## src/rtl/cpu_pkg.sv

```systemverilog
// Shared CPU encodings: branch types, condition codes, flag bit positions, PC FSM states.
package cpu_pkg;

    localparam int unsigned ADDR_W_DEFAULT = 16;

    typedef enum logic [1:0] {
        BR_SEQ   = 2'b00,
        BR_BCOND = 2'b01,
        BR_JCOND = 2'b10,
        BR_JAL   = 2'b11
    } br_type_e;

    localparam logic [3:0] COND_EQ = 4'h0;
    localparam logic [3:0] COND_NE = 4'h1;
    localparam logic [3:0] COND_CS = 4'h2;
    localparam logic [3:0] COND_CC = 4'h3;
    localparam logic [3:0] COND_HI = 4'h4;
    localparam logic [3:0] COND_LS = 4'h5;
    localparam logic [3:0] COND_GT = 4'h6;
    localparam logic [3:0] COND_LE = 4'h7;
    localparam logic [3:0] COND_FS = 4'h8;
    localparam logic [3:0] COND_FC = 4'h9;
    localparam logic [3:0] COND_LO = 4'hA;
    localparam logic [3:0] COND_HS = 4'hB;
    localparam logic [3:0] COND_LT = 4'hC;
    localparam logic [3:0] COND_GE = 4'hD;
    localparam logic [3:0] COND_UC = 4'hE;
    localparam logic [3:0] COND_NV = 4'hF;

    // Flags arrive as {N,Z,F,L,C}
    localparam int unsigned FLAG_N = 4;
    localparam int unsigned FLAG_Z = 3;
    localparam int unsigned FLAG_F = 2;
    localparam int unsigned FLAG_L = 1;
    localparam int unsigned FLAG_C = 0;

    typedef enum logic {
        ST_RUN  = 1'b0,
        ST_HALT = 1'b1
    } pc_state_e;

endpackage

```

## src/rtl/pc_unit_cond_eval.sv

```systemverilog
// Combinational branch-condition evaluator: condition code + flags -> condition true.
module cond_eval
    import cpu_pkg::*;
(
    input  logic [3:0] cond,
    input  logic [4:0] flags,
    output logic       is_true_c
);

    logic n, z, f, l, c;

    assign n = flags[FLAG_N];
    assign z = flags[FLAG_Z];
    assign f = flags[FLAG_F];
    assign l = flags[FLAG_L];
    assign c = flags[FLAG_C];

    always_comb begin
        is_true_c = 1'b0;
        case (cond)
            COND_EQ: is_true_c = z;
            COND_NE: is_true_c = ~z;
            COND_CS: is_true_c = c;
            COND_CC: is_true_c = ~c;
            COND_HI: is_true_c = l;
            COND_LS: is_true_c = ~l;
            COND_GT: is_true_c = n;
            COND_LE: is_true_c = ~n;
            COND_FS: is_true_c = f;
            COND_FC: is_true_c = ~f;
            COND_LO: is_true_c = ~l & ~z;
            COND_HS: is_true_c = l | z;
            COND_LT: is_true_c = ~n & ~z;
            COND_GE: is_true_c = n | z;
            COND_UC: is_true_c = 1'b1;
            default: is_true_c = 1'b0;
        endcase
    end

endmodule

```

## src/rtl/pc_unit.sv

```systemverilog
// Program counter: sequential advance, Bcond/Jcond/JAL redirects, JAL link write.
// Optional branch-to-self halt detection enabled by defining PC_HALT_DETECT_EN.
module pc_unit
    import cpu_pkg::*;
#(
    parameter int unsigned       ADDR_W     = ADDR_W_DEFAULT,
    parameter logic [ADDR_W-1:0] RESET_ADDR = '0
) (
    input  logic              clk,
    input  logic              rst_n,
    input  logic              pc_en,
    input  logic [1:0]        br_type,
    input  logic [3:0]        cond,
    input  logic [7:0]        disp,
    input  logic [ADDR_W-1:0] tgt_reg,
    input  logic [4:0]        flags,
    output logic [ADDR_W-1:0] pc,
    output logic [ADDR_W-1:0] pc_plus1,
    output logic              link_we,
    output logic [ADDR_W-1:0] link_data,
    output logic              taken,
    output logic              halted
);

    pc_state_e         state_q, state_d;
    logic [ADDR_W-1:0] pc_q, pc_d;
    logic [ADDR_W-1:0] link_data_q, link_data_d;
    logic              link_we_q, link_we_d;
    logic              taken_q, taken_d;

    logic              cond_true;
    logic              redirect;
    logic [ADDR_W-1:0] target;
    logic [ADDR_W-1:0] disp_ext;

    cond_eval u_cond_eval (
        .cond      (cond),
        .flags     (flags),
        .is_true_c (cond_true)
    );

    assign pc_plus1 = pc_q + ADDR_W'(1);
    assign disp_ext = {{(ADDR_W-8){disp[7]}}, disp};

    // Redirect decision and target for the current br_type
    always_comb begin
        redirect = 1'b0;
        target   = tgt_reg;
        case (br_type)
            BR_BCOND: begin
                redirect = cond_true;
                target   = pc_q + disp_ext;
            end
            BR_JCOND: redirect = cond_true;
            BR_JAL:   redirect = 1'b1;
            default:  redirect = 1'b0;
        endcase
    end

    always_comb begin
        state_d     = state_q;
        pc_d        = pc_q;
        link_data_d = link_data_q;
        link_we_d   = 1'b0;
        taken_d     = 1'b0;
        if (state_q == ST_RUN && pc_en) begin
            pc_d    = redirect ? target : pc_plus1;
            taken_d = redirect;
            if (br_type == BR_JAL) begin
                link_we_d   = 1'b1;
                link_data_d = pc_plus1;
            end
`ifdef PC_HALT_DETECT_EN
            if (redirect && target == pc_q) begin
                state_d = ST_HALT;
            end
`endif
        end
    end

    always_ff @(posedge clk or negedge rst_n) begin
        if (!rst_n) begin
            state_q     <= ST_RUN;
            pc_q        <= RESET_ADDR;
            link_data_q <= '0;
            link_we_q   <= 1'b0;
            taken_q     <= 1'b0;
        end else begin
            state_q     <= state_d;
            pc_q        <= pc_d;
            link_data_q <= link_data_d;
            link_we_q   <= link_we_d;
            taken_q     <= taken_d;
        end
    end

    assign pc        = pc_q;
    assign link_we   = link_we_q;
    assign link_data = link_data_q;
    assign taken     = taken_q;
`ifdef PC_HALT_DETECT_EN
    assign halted    = (state_q == ST_HALT);
`else
    assign halted    = 1'b0;
`endif

endmodule

```

## config.mk

```make
export PLATFORM = asap7
export DESIGN_NAME = pc_unit
export DESIGN_NICKNAME = d
export VERILOG_FILES = /design/src/rtl/cpu_pkg.sv /design/src/rtl/pc_unit_cond_eval.sv /design/src/rtl/pc_unit.sv
export SDC_FILE = /design/constraint.sdc
export NUM_CORES = 1
export LEC_CHECK = 0
export BUFFER_PORTS_ARGS = -buffer_cell BUFx3_ASAP7_75t_R
export CAP_MARGIN = 20
export CORE_ASPECT_RATIO = 1.75
export CORE_MARGIN = 1.5
export CORE_UTILIZATION = 56
export CORNER = BC
export DETAILED_ROUTE_END_ITERATION = 10
export GPL_ROUTABILITY_DRIVEN = 0
export PLACE_DENSITY = 0.82
export SYNTH_ARGS = -nofsm -noshare
export SYNTH_HDL_FRONTEND = slang
export SYNTH_HIERARCHICAL = 1
export SYNTH_MINIMUM_KEEP_SIZE = 0
export SYNTH_SLANG_ARGS = --single-unit
export TNS_END_PERCENT = 50
```

## constraint.sdc

```tcl
# times in ps, capacitances in fF
create_clock -name clk -period 350 [get_ports clk]
set_input_delay 17.5 -clock clk [delete_from_list [all_inputs] [get_ports clk]]
set_output_delay 17.5 -clock clk [all_outputs]
set_load 0.5 [all_outputs]
```

==> results.md, run 1 <==
| Parameter | This run |
|---|---|
| Outcome | finished clean |
| Clock Skew | 2.53 ps |
| Total global routing overflow | 0 |
| Deepest clock path buffer count | 2 |
| HPWL Detailed | 1.04 mm |
| Unrepaired setup endpoints after global routing | no |
| Final sum of negative setup slack | 0 ps |
| Number of placed cells counting well taps | 572 |
| Mapped Cells | 387 |
| Clk pwr share | 14.1% |
| Number of sinks on the clock net | 34 |
| Setup slack of the critical path after layout | 14.7 ps |
| Cell Int Power | 542 uW |
| CTS tree | done |
| Worst reg2reg startpoint | pc[0]$_DFFE_PN0P_ |
| Core footprint | 82.1 um^2 |
| Wire length reported by the detailed router | 1.28 mm |
| Count of non-filler cells in the finished layout | 585 |
| Number of maximum-capacitance constraint violations | 0 |
| #FFs+latches synth | 34 |
| Register area share after synthesis | 27.0% |
| Relative slew margins | 61.9% |
| Worst-margin pin slew | 122 ps |
| Sw Share | 37.5% |
| Worst reg2reg endpoint | pc[10]$_DFFE_PN0P_ |
| Crit path DAT | 318 ps |
| Number of distinct library cell variants in the gate-level netlist after synthesis | 38 |
| Power share of the combinational group | 58.6% |
| Post-detailed-route count of antenna-violating nets | 0 |
| Register-to-register setup slack | 52 ps |
| Mean post-synth cell area | 0.123 um^2 |
| Worst reg-to-reg path cell count | 11 |
| Pre-CTS setup slack | 49.3 ps |
| Tcrit/Tclk final | 95.8% |
| Yosys warns | 33 |
| Via density | 7.08 |
| Post-cts gate resize count | 0 |
| End-of-flow core utilization | 71.7% |
| Area growth, synth to finish | 23.5% |
| First-pass GRT wire length | 1.97 mm |
| Async set-or-reset flop fraction in the synthesized netlist | 100% |
| Kind of end point of the critical path | output pin |
| GRT Total Usage | 10.2% |
| Total Nets Final | 535 |
| Standard-cell row count | 44 |
| Path category of the worst min-delay check | in -> reg |
| Via count of the routed design | 4142 |
| Clock latency of the later-clocked register in the worst-skew pair | 42 ps |
| Horiz. Die Dim | 9.97 um |
| Leakage power summed over all cells | 0.0330 uW |
| Hold Crit Endpoint | pc[8]$_DFFE_PN0P_ |
| Number of buffer cells added on primary ports | 87 |
| TritonCTS Buffers | 5 |
| Hold Crit Depth | 4 |
| Max Fclk | 2.98 GHz |
| Slew Limit Fails | 0 |
| Final period demand of the worst path | 335 ps |
| Most common cell after layout, fill and taps aside | BUFx3_ASAP7_75t_R |
| Most frequently used flop master after synthesis | DFFASRHQNx1_ASAP7_75t_R |
| Crit start category | flip-flop |
| # diodes | 0 |
| Routed wire per std cell | 2.19 um |
| Effective utilization at floorplan | 58.1% |
| VDD IR max | 3.61 mV |
| CP max FO | 5 |
| Pwr Density | 14700 mW/mm^2 |
| Commonest non-fill, non-tap cells in the layout | 89 x BUFx3_ASAP7_75t_R, 56 x INVx1_ASAP7_75t_R, 37 x AO21x1_ASAP7_75t_R |
| Initial DRC count | 117 |
| Overall die height | 15.2 um |
| Sequential share of power | 27.3% |
| Maximum number of pins on one net before global-route repair | 35 |
| Remaining design rule violation count | 0 |
| Final count of hold timing violations | 0 |
| Path type of the worst setup path | reg -> out |
| Final setup violating endpoints | 0 |
| Data required time of the critical path | 333 ps |
| Die Outline Area | 152 um^2 |
| DR pass1 iterations | 4 |
| Sw power | 325 uW |
| Filler Cells Inserted | 454 |
| Clock-pin slew on the worst setup and hold paths | 18 ps |
| I/O pin count | 89 |
| Number of global-route vias before repair | 4026 |
| Cell area after synthesis | 47.7 um^2 |
| Buffer cell driving the clock tree root | BUFx4_ASAP7_75t_R |
| H-Tree Depth | 2 |
| Startpoint of the most critical hold path | tgt_reg[8] |
| Fraction of final layout cells sized beyond drive strength 1 | 41.9% |
| Hold slack final | 4.38 ps |
[synthesized netlist by cell type, types with 10 or more instances]
master,count,area [um^2]
NOR2x1_ASAP7_75t_R,21,1.84
BUFx2_ASAP7_75t_R,22,1.60
OAI21x1_ASAP7_75t_R,13,1.52
OR3x1_ASAP7_75t_R,14,1.22
XNOR2x2_ASAP7_75t_R,28,4.49
NAND2x1_ASAP7_75t_R,13,1.14
AND2x2_ASAP7_75t_R,24,2.10
OA21x2_ASAP7_75t_R,21,2.14
AO21x1_ASAP7_75t_R,37,3.24
DFFASRHQNx1_ASAP7_75t_R,34,12.9
INVx1_ASAP7_75t_R,56,2.45
OA211x2_ASAP7_75t_R,10,1.17
AO32x1_ASAP7_75t_R,11,1.28
[power by group through the flow]
stage,registers (uW),clock network (uW),logic [uW]
6_report,237,123,507
5_1_grt,239,128,527
4_1_cts,238,122,505
3_5_place_dp,241,0,502
3_3_place_gp,240,0,498
2_1_floorplan,210,0,387
[state kept, by name (all words and copies together) (netlist names)]
signal and count:
taken 1, pc 16, link_data 16, link_we 1
[repair_timing]
action	4_1_cts	5_1_grt
setup buffers	0	1
endpoints found under the setup margin	0	1
hold endpoints to repair	37	0
hold buffers	4	0
[logic make-up (layout without fill, tap and decap cells)]
family / count (synthesis) / in the layout / share of synthesized area (%)
xor gates and xnor gates: 37 / 37 / 12.5
buffers and inverters: 80 / 157 / 9.11
DFF: 34 / 34 / 27.0
adders and majority gates: 2 / 2 / 0.703
AOI/OAI and AO/OA: 125 / 125 / 30.0
and+or+nand+nor: 107 / 107 / 20.5
other: 2 / 35 / 0.183
[critical path, stage by stage (launching register included)]
cell and delay, ps:
DFFASRHQNx1_ASAP7_75t_R 56, OR4x1_ASAP7_75t_R 42, OR5x1_ASAP7_75t_R 45, OR4x1_ASAP7_75t_R 41, NOR2x1_ASAP7_75t_R 24, AND2x2_ASAP7_75t_R 24, XNOR2x2_ASAP7_75t_R 27, BUFx3_ASAP7_75t_R 13
[stage by stage]
step | cell area, um^2 | power (uW)
5_1_grt | 58.9 | 894
3_5_place_dp | 57.5 | 743
3_3_place_gp | 57.5 | 738
4_1_cts | 58.8 | 864
6_report | 58.9 | 867
2_1_floorplan | 49.1 | 596
[area by class of cell]
class | instances | area, um^2 | share of cell area (%)
Clock buffer | 7 | 0.919 | 1.56
Timing Repair Buffer | 93 | 8.08 | 13.7
Sequential cell | 34 | 12.9 | 21.9
Tie cell | 35 | 1.53 | 2.60
Multi-Input combinational cell | 271 | 30.4 | 51.6
Clock inverter | 1 | 0.0875 | 0.149
Tap cell | 88 | 2.57 | 4.36
Inverter | 56 | 2.45 | 4.16
[routing by layer]
metal  vias up  track usage [%]  wire, um
M1        1520                -         -
M2        2260             16.6       346
M3         292             25.2       744
M4          70             3.18       125
M5           0             3.61        63
M6           0                0         0
M7           -                0         0
[how the worst max path moves through the flow]
stage / to / from
6_report: pc_plus1[14] / pc[1]$_DFFE_PN0P_
5_1_grt: pc_plus1[14] / pc[1]$_DFFE_PN0P_
4_1_cts: pc_plus1[14] / pc[0]$_DFFE_PN0P_
3_5_place_dp: pc[10]$_DFFE_PN0P_ / pc[0]$_DFFE_PN0P_
3_3_place_gp: pc[7]$_DFFE_PN0P_ / cond[2]
2_1_floorplan: pc[10]$_DFFE_PN0P_ / pc[0]$_DFFE_PN0P_
(Power assumes the default switching activity.)
==> inputs of run 2 (changes only) <==
--- a/config.mk
+++ b/config.mk
@@ -7,2 +7,3 @@
 export LEC_CHECK = 0
+export ABC_AREA = 1
 export BUFFER_PORTS_ARGS = -buffer_cell BUFx3_ASAP7_75t_R
@@ -11,3 +12,3 @@
 export CORE_MARGIN = 1.5
-export CORE_UTILIZATION = 56
+export CORE_UTILIZATION = 57
 export CORNER = BC
==> constraint.sdc (replaced) <==
# times in ps, capacitances in fF
create_clock -name clk -period 350 [get_ports clk]
set_input_delay 52.5 -clock clk [delete_from_list [all_inputs] [get_ports clk]]
set_output_delay 52.5 -clock clk [all_outputs]
set_load 0.5 [all_outputs]
==> results.md, run 2 <==
| Parameter | This run | Delta |
|---|---|---|
| Outcome | finished clean |  |
| Path category of the worst min-delay check | in -> async |  |
| Most common cell after layout, fill and taps aside | BUFx3_ASAP7_75t_R |  |
| Post-detailed-route count of antenna-violating nets | 0 | unchanged |
| Mapped Cells | 468 | +21% |
| Clock Skew | 2.87 ps | +0.341 ps |
| Number of buffer cells added on primary ports | 87 | unchanged |
| HPWL Detailed | 1.05 mm | +0.87% |
| Leakage power summed over all cells | 0.0371 uW | +12% |
| Area growth, synth to finish | 19.7% |  |
| Largest area contributor in the netlist | DFFASRHQNx1_ASAP7_75t_R |  |
| Yosys warns | 33 | unchanged |
| Most utilized layer in the global route result | M3 |  |
| Setup slack of the critical path after layout | 37.1 ps | +22.3 ps |
| Total Nets Final | 614 | +15% |
| Most frequently used flop master after synthesis | DFFASRHQNx1_ASAP7_75t_R |  |
| Unrepaired setup endpoints after global routing | no |  |
| M3 global-route usage | 21.6% | -3.6 points |
| Number of global-route vias before repair | 4207 | +4.5% |
| Core footprint | 96.6 um^2 | +18% |
| CTS tree | done |  |
| M2 track demand over resource | 14.9% | -1.7 points |
| Horiz. Die Dim | 10.5 um | +5.3% |
| Hold_buf cts | 0 | -4 |
| TritonCTS Buffers | 5 | unchanged |
| Tcrit/Tclk final | 89.4% | -6.4 points |
| Relative slew margins | 48.7% | -13 points |
| Initial DRC count | 38 | -68% |
| Post-cts gate resize count | 0 | unchanged |
| Xor/xnor cell area share of the yosys netlist | 12.6% | +0.10 points |
| Number of distinct library cell variants in the gate-level netlist after synthesis | 37 | -2.6% |
| I/O pin count | 89 | unchanged |
| Max Fclk | 3.20 GHz | +7.1% |
| Async set-or-reset flop fraction in the synthesized netlist | 100% | unchanged |
| Power share of the combinational group | 62.4% | +3.8 points |
| Clk pwr share | 13.2% | -0.9 points |
| Top post-synthesis cells by count | 65 x INVx1_ASAP7_75t_R, 65 x NOR2x1_ASAP7_75t_R, 48 x AOI21x1_ASAP7_75t_R |  |
| Cell area after synthesis | 56.1 um^2 | +18% |
| Final setup violating endpoints | 0 | unchanged |
| Path type of the worst setup path | reg -> out |  |
| Effective utilization at floorplan | 58.1% | about the same |
| VDD IR max | 3.59 mV | -0.51% |
| Area fraction in compound gates after synthesis | 28.6% | -1.4 points |
| Data required time of the critical path | 298 ps | -35 ps |
| Adder and majority gate portion of the synthesized area | 0.364% | -0.34 points |
| Register area share after synthesis | 23.0% | -4.1 points |
| Final period demand of the worst path | 313 ps | -22.3 ps |
| Sw power | 401 uW | +23% |
| Synthesized-area fraction occupied by and/or/nand/nor cells | 24.7% | +4.2 points |
| Register-to-register setup slack | 90 ps | +38 ps |
| Slew Limit Fails | 0 | unchanged |
| Crit path DAT | 260 ps | -57 ps |
| Number of maximum-capacitance constraint violations | 0 | unchanged |
| Crit start category | flip-flop |  |
| Number of placed cells counting well taps | 664 | +16% |
| Routed wire per std cell | 1.76 um | -19% |
| Deepest clock path buffer count | 2 | unchanged |
| Pwr Density | 14200 mW/mm^2 | -3.3% |
| CP max FO | 8 | +3 |
| Final sum of negative setup slack | 0 ps | unchanged |
| Via density | 6.05 | -15% |
| #FFs+latches synth | 34 | unchanged |
| Number of sinks on the clock net | 34 | unchanged |
| Fraction of final layout cells sized beyond drive strength 1 | 35.2% | -6.6 points |
| Setup bufs post-CTS | 0 | unchanged |
| Sw Share | 42.0% | +4.5 points |
| M4 routing resource usage after global routing | 1.90% | -1.3 points |
| Die Outline Area | 169 um^2 | +12% |
| Total global routing overflow | 0 | unchanged |
| Final count of hold timing violations | 0 | unchanged |
| Remaining design rule violation count | 0 | unchanged |
| Leading cell types by total area after synthesis | DFFASRHQNx1_ASAP7_75t_R 23%, NOR2x1_ASAP7_75t_R 10%, AOI21x1_ASAP7_75t_R 10% |  |
| Overall die height | 16.1 um | +6.0% |
| Commonest non-fill, non-tap cells in the layout | 90 x BUFx3_ASAP7_75t_R, 65 x INVx1_ASAP7_75t_R, 65 x NOR2x1_ASAP7_75t_R |  |
| Pre-CTS setup slack | 50.5 ps | +1.28 ps |
| GRT Total Usage | 8.77% | -1.4 points |
| Count of non-filler cells in the finished layout | 672 | +15% |
| Cell Int Power | 554 uW | +2.3% |
| Clock latency of the later-clocked register in the worst-skew pair | 42 ps | about the same |
| Kind of end point of the critical path | output pin |  |
| Top-area cell type share of the netlist area | 23.0% | -4.1 points |
| Mean post-synth cell area | 0.120 um^2 | -2.7% |
| DR pass1 iterations | 4 | unchanged |
| Via count of the routed design | 4063 | -1.9% |
| H-Tree Depth | 2 | unchanged |
| # diodes | 0 | unchanged |
| First-pass GRT wire length | 1.93 mm | -2.3% |
| Maximum number of pins on one net before global-route repair | 35 | unchanged |
| End-of-flow core utilization | 69.5% | -2.2 points |
| Buffer cell driving the clock tree root | BUFx4_ASAP7_75t_R |  |
| Worst-margin pin slew | 164 ps | +42.3 ps |
| Wire length reported by the detailed router | 1.19 mm | -7.3% |
| Standard-cell row count | 48 | +9.1% |
| Sequential share of power | 24.4% | -2.9 points |
| Largest family of logic cells by synthesized area | compound AO/OA/AOI/OAI gates |  |
| Clock-pin slew on the worst setup and hold paths | 17 ps | about the same |
## run 2: cell types whose count changed after synthesis, sizes merged, moves of 8 or more
| cell | change |
|---|---|
| AND2 | -14 |
| AO22 | -8 |
| AO221 | -9 |
| AO32 | -11 |
| AOI21 | +44 |
| INV | +23 |
| NAND2 | +33 |
| NOR2 | +49 |
| OA211 | -8 |
| OAI21 | +19 |
| OR3 | -14 |
| XNOR2 | -15 |
| XOR2 | +22 |
## run 2: area by class of cell
| class | instances | area [um^2] |
|---|---|---|
| multi-input combinational | 330 | 37.1 |
| fill | 574 | 29.5 |
| sequential | 34 | 12.9 |
| timing repair buffer | 90 | 7.87 |
| inverter | 79 | 3.83 |
| tap | 96 | 2.80 |
| tie | 35 | 1.53 |
| clock buffer | 7 | 0.977 |
| clock inverter | 1 | 0.0729 |
## run 2: path summary, 6_finish.rpt
path / depth (start not counted) / startpoint / end
setup / recovery: 8 / pc[0]$_DFFE_PN0P_ / pc_plus1[15]
hold / removal: 1 / rst_n / link_we$_DFF_PN0_
setup reg to reg: 10 / pc[1]$_DFFE_PN0P_ / pc[10]$_DFFE_PN0P_
hold reg to reg: 3 / link_data[15]$_DFFE_PN0P_ / link_data[15]$_DFFE_PN0P_
max in group asynchronous: 1 / rst_n / link_data[8]$_DFFE_PN0P_
min in group clk: 2 / pc_en / pc[1]$_DFFE_PN0P_
## run 2: power by group through the flow
stage          registers (uW)  clock network (uW)  logic (uW)
2_1_floorplan             212                   0         483
3_3_place_gp              235                   0         594
3_5_place_dp              236                   0         599
4_1_cts                   233                 126         600
5_1_grt                   236                 131         624
6_report                  233                 126         596
## run 2: cell families (layout without fill, tap and decap cells)
kind of cell / Yosys count / after routing
AOI/OAI and AO/OA: 144 / 144
and+or+nand+nor: 141 / 141
buffers and inverters: 102 / 177
xor gates and xnor gates: 44 / 44
DFF: 34 / 34
other: 2 / 35
adders and majority gates: 1 / 1
## run 2: metrics by stage
stage | total power (uW) | hold WS, ps | cell area (um^2)
3_3_place_gp | 829 | 47.8 | 66.1
3_5_place_dp | 835 | 47.8 | 66.1
5_1_grt | 991 | 15.8 | 67.1
6_report | 955 | 15.8 | 67.1
2_1_floorplan | 694 | 35.6 | 57.5
4_1_cts | 960 | 17.4 | 67.1
## run 2: critical path, stage by stage (launching register included)
cell                     delay [ps]
DFFASRHQNx1_ASAP7_75t_R          70
NOR2x2_ASAP7_75t_R               17
AND3x4_ASAP7_75t_R               25
AND4x2_ASAP7_75t_R               37
NAND3x2_ASAP7_75t_R              15
NOR3x1_ASAP7_75t_R               16
NOR2x1_ASAP7_75t_R               13
INVx1_ASAP7_75t_R                 8
BUFx3_ASAP7_75t_R                13
## run 2: metal layers
metal / vias to the layer above / routed length (um) / part of all wire (%)
M4: 61 / 77 / 6.5
M3: 193 / 693 / 58
M5: 0 / 62 / 5.2
M6: 0 / 0 / 0
M1: 1650 / - / -
M7: - / 0 / 0
M2: 2159 / 353 / 30
==> inputs of run 3 (changes only) <==
--- a/config.mk
+++ b/config.mk
@@ -11,3 +11,2 @@
 export CORE_ASPECT_RATIO = 1.75
-export CORE_MARGIN = 1.5
 export CORE_UTILIZATION = 57
==> constraint.sdc (replaced) <==
# times in ps, capacitances in fF
create_clock -name clk -period 350 [get_ports clk]
set_input_delay 70 -clock clk [delete_from_list [all_inputs] [get_ports clk]]
set_output_delay 70 -clock clk [all_outputs]
set_load 0.5 [all_outputs]
==> results.md, run 3 (synthesized netlist as in run 2, its figures left out) <==
| Parameter | This run | Delta |
|---|---|---|
| Outcome | finished clean |  |
| H-Tree Depth | 2 | unchanged |
| Count of non-filler cells in the finished layout | 672 | unchanged |
| Wire length reported by the detailed router | 1.15 mm | -2.8% |
| Number of buffer cells added on primary ports | 87 | unchanged |
| Effective utilization at floorplan | 58.1% | unchanged |
| Initial DRC count | 23 | -39% |
| Via count of the routed design | 4083 | +0.49% |
| DR pass1 iterations | 3 | -1 |
| VDD IR max | 3.84 mV | +7.0% |
| Worst reg2reg startpoint | pc[1]$_DFFE_PN0P_ |  |
| Crit path DAT | 260 ps | about the same |
| Critical path's slowest cell | DFFASRHQNx1_ASAP7_75t_R |  |
| Slew Limit Fails | 0 | unchanged |
| Worst-margin pin slew | 162 ps | -2.38 ps |
| Total global routing overflow | 0 | unchanged |
| Clock latency of the later-clocked register in the worst-skew pair | 41 ps | about the same |
| Final setup violating endpoints | 0 | unchanged |
| Routed wire per std cell | 1.72 um | -2.8% |
| Worst reg-to-reg path cell count | 10 | unchanged |
| Final count of hold timing violations | 0 | unchanged |
| # diodes | 0 | unchanged |
| TritonCTS Buffers | 5 | unchanged |
| Number of maximum-capacitance constraint violations | 0 | unchanged |
| Pwr Density | 14100 mW/mm^2 | -0.76% |
| Data required time of the critical path | 280 ps | -17 ps |
| Sw power | 397 uW | -0.89% |
| Number of global-route vias before repair | 4033 | -4.1% |
| Multi-input combinational cell area | 37.1 um^2 | unchanged |
| GRT Total Usage | 10.1% | +1.4 points |
| Remaining design rule violation count | 0 | unchanged |
| Filler Cells Inserted | 597 | +4.0% |
| PnR Total Power | 947 uW | -0.85% |
| Number of placed cells counting well taps | 664 | unchanged |
| Unrepaired setup endpoints after global routing | no |  |
| Overall die height | 15.1 um | -6.2% |
| Biggest cell delay along the critical path | 69 ps | about the same |
| Storage cell area | 12.9 um^2 | unchanged |
| Setup bufs post-CTS | 0 | unchanged |
| Count of buffer and inverter cells on the critical path | 2 | unchanged |
| Buffer cell driving the clock tree root | BUFx4_ASAP7_75t_R |  |
| Fraction of final layout cells sized beyond drive strength 1 | 35.2% | unchanged |
| Clk pwr share | 12.5% | -0.7 points |
| Most common cell after layout, fill and taps aside | BUFx3_ASAP7_75t_R |  |
| CP max FO | 8 | unchanged |
| Clock-pin slew on the worst setup and hold paths | 15 ps | -2 ps |
| Standard-cell row count | 48 | unchanged |
| Path type of the worst setup path | reg -> out |  |
| HPWL Detailed | 1.01 mm | -3.8% |
| Crit start category | flip-flop |  |
| Power share of the combinational group | 62.8% | +0.4 points |
| Post-cts gate resize count | 0 | unchanged |
| Number of sinks on the clock net | 34 | unchanged |
| Commonest non-fill, non-tap cells in the layout | 90 x BUFx3_ASAP7_75t_R, 65 x INVx1_ASAP7_75t_R, 65 x NOR2x1_ASAP7_75t_R |  |
| Cell Int Power | 549 uW | -0.82% |
| Final sum of negative setup slack | 0 ps | unchanged |
| Relative slew margins | 49.4% | +0.75 points |
| Max Fclk | 3.03 GHz | -5.2% |
| Deepest clock path buffer count | 2 | unchanged |
| Area growth, synth to finish | 19.6% | about the same |
| Cell depth of the worst setup path | 8 | unchanged |
| Maximum number of pins on one net before global-route repair | 35 | unchanged |
| First-pass GRT wire length | 1.83 mm | -4.9% |
| Cell-by-cell trace of the critical path | NOR2x2 -> AND3x4 -> AND4x2 -> NAND3x2 -> NOR3x1 -> NOR2x1 -> INVx1 -> BUFx3 |  |
| Horiz. Die Dim | 9.50 um | -9.5% |
| Post-detailed-route count of antenna-violating nets | 0 | unchanged |
| Crit path max-delay family | simple AND/OR/NAND/NOR gates |  |
| Hold_buf cts | 0 | unchanged |
| Via density | 6.08 | +0.49% |
| Register-to-register setup slack | 91 ps | about the same |
| Kind of end point of the critical path | output pin |  |
| Clock Skew | 1.98 ps | -0.889 ps |
| Leakage power summed over all cells | 0.0370 uW | -0.23% |
| Sequential share of power | 24.7% | +0.3 points |
| Final period demand of the worst path | 330 ps | +17.1 ps |
| Total Nets Final | 614 | unchanged |
| Worst reg2reg endpoint | pc[10]$_DFFE_PN0P_ |  |
| Core footprint | 96.6 um^2 | unchanged |
| Sw Share | 42.0% | about the same |
| Die Outline Area | 144 um^2 | -15% |
| Tcrit/Tclk final | 94.3% | +4.9 points |
| I/O pin count | 89 | unchanged |
| CTS tree | done |  |
| Path category of the worst min-delay check | in -> async |  |
-- run 3: cell count changes in the layout (fill, tap and decap cells not counted) --
cell / previous run / this run
BUFx2_ASAP7_75t_R: 0 / 1
BUFx12_ASAP7_75t_R: 2 / 1
BUFx8_ASAP7_75t_R: 0 / 1
INVx3_ASAP7_75t_R: 4 / 3
-- run 3: worst max-delay path by stage --
stage                       from           endpoint  slack (ps)
2_1_floorplan            cond[0]  pc[2]$_DFFE_PN0P_          55
3_3_place_gp            flags[4]  pc[2]$_DFFE_PN0P_          57
3_5_place_dp             cond[1]  pc[3]$_DFFE_PN0P_          51
4_1_cts        pc[0]$_DFFE_PN0P_       pc_plus1[15]          21
5_1_grt        pc[0]$_DFFE_PN0P_       pc_plus1[15]          11
6_report       pc[0]$_DFFE_PN0P_       pc_plus1[15]          20
-- run 3: final cells by class --
cell class | count | share of cell area [%]
multi-input cells | 330 | 55.4
flip-flops and latches | 34 | 19.2
repair buffers | 90 | 11.7
inverters | 79 | 5.72
well taps | 96 | 4.17
tie cells | 35 | 2.28
clock buffers | 8 | 1.48
-- run 3: metrics by stage --
stage                     utilization, %  hold slack, ps  setup WS [ps]  area (um^2)
after global routing                69.4            33.8           11.2         67.1
final                               69.4            35.1           20.0         67.1
after global placement              68.4            47.8           57.1         66.1
after floorplan                        -            46.5           55.2         57.5
after CTS                           69.4            36.6           20.7         67.1
after detailed placement            68.4            47.9           51.3         66.1
-- run 3: routing by layer --
metal	vias to the layer above	global-route usage [%]	wire [um]
M1	1650	-	-
M2	2211	17.7	348
M3	165	24.9	681
M4	57	1.97	70
M5	0	3.72	53
M6	0	0	0
M7	-	0	0
-- run 3: power by group through the flow --
stage / Sequential, uW / Clock (uW) / Combinational, uW
finish: 233 / 119 / 595
global placement: 235 / 0 / 591
CTS: 233 / 119 / 598
floorplan: 212 / 0 / 483
detailed placement: 236 / 0 / 596
global route: 236 / 124 / 621
-- run 3: worst register-to-register path, stage delays in order (launching register included) --
cell and delay, ps:
DFFASRHQNx1_ASAP7_75t_R 67, INVx1_ASAP7_75t_R 28, FAx1_ASAP7_75t_R 31, INVx1_ASAP7_75t_R 9, AND2x2_ASAP7_75t_R 17, NAND2x1_ASAP7_75t_R 9
AOI21x1_ASAP7_75t_R 16, AO21x1_ASAP7_75t_R 23, XOR2x2_ASAP7_75t_R 25, AOI21x1_ASAP7_75t_R 9, OAI21x1_ASAP7_75t_R 13
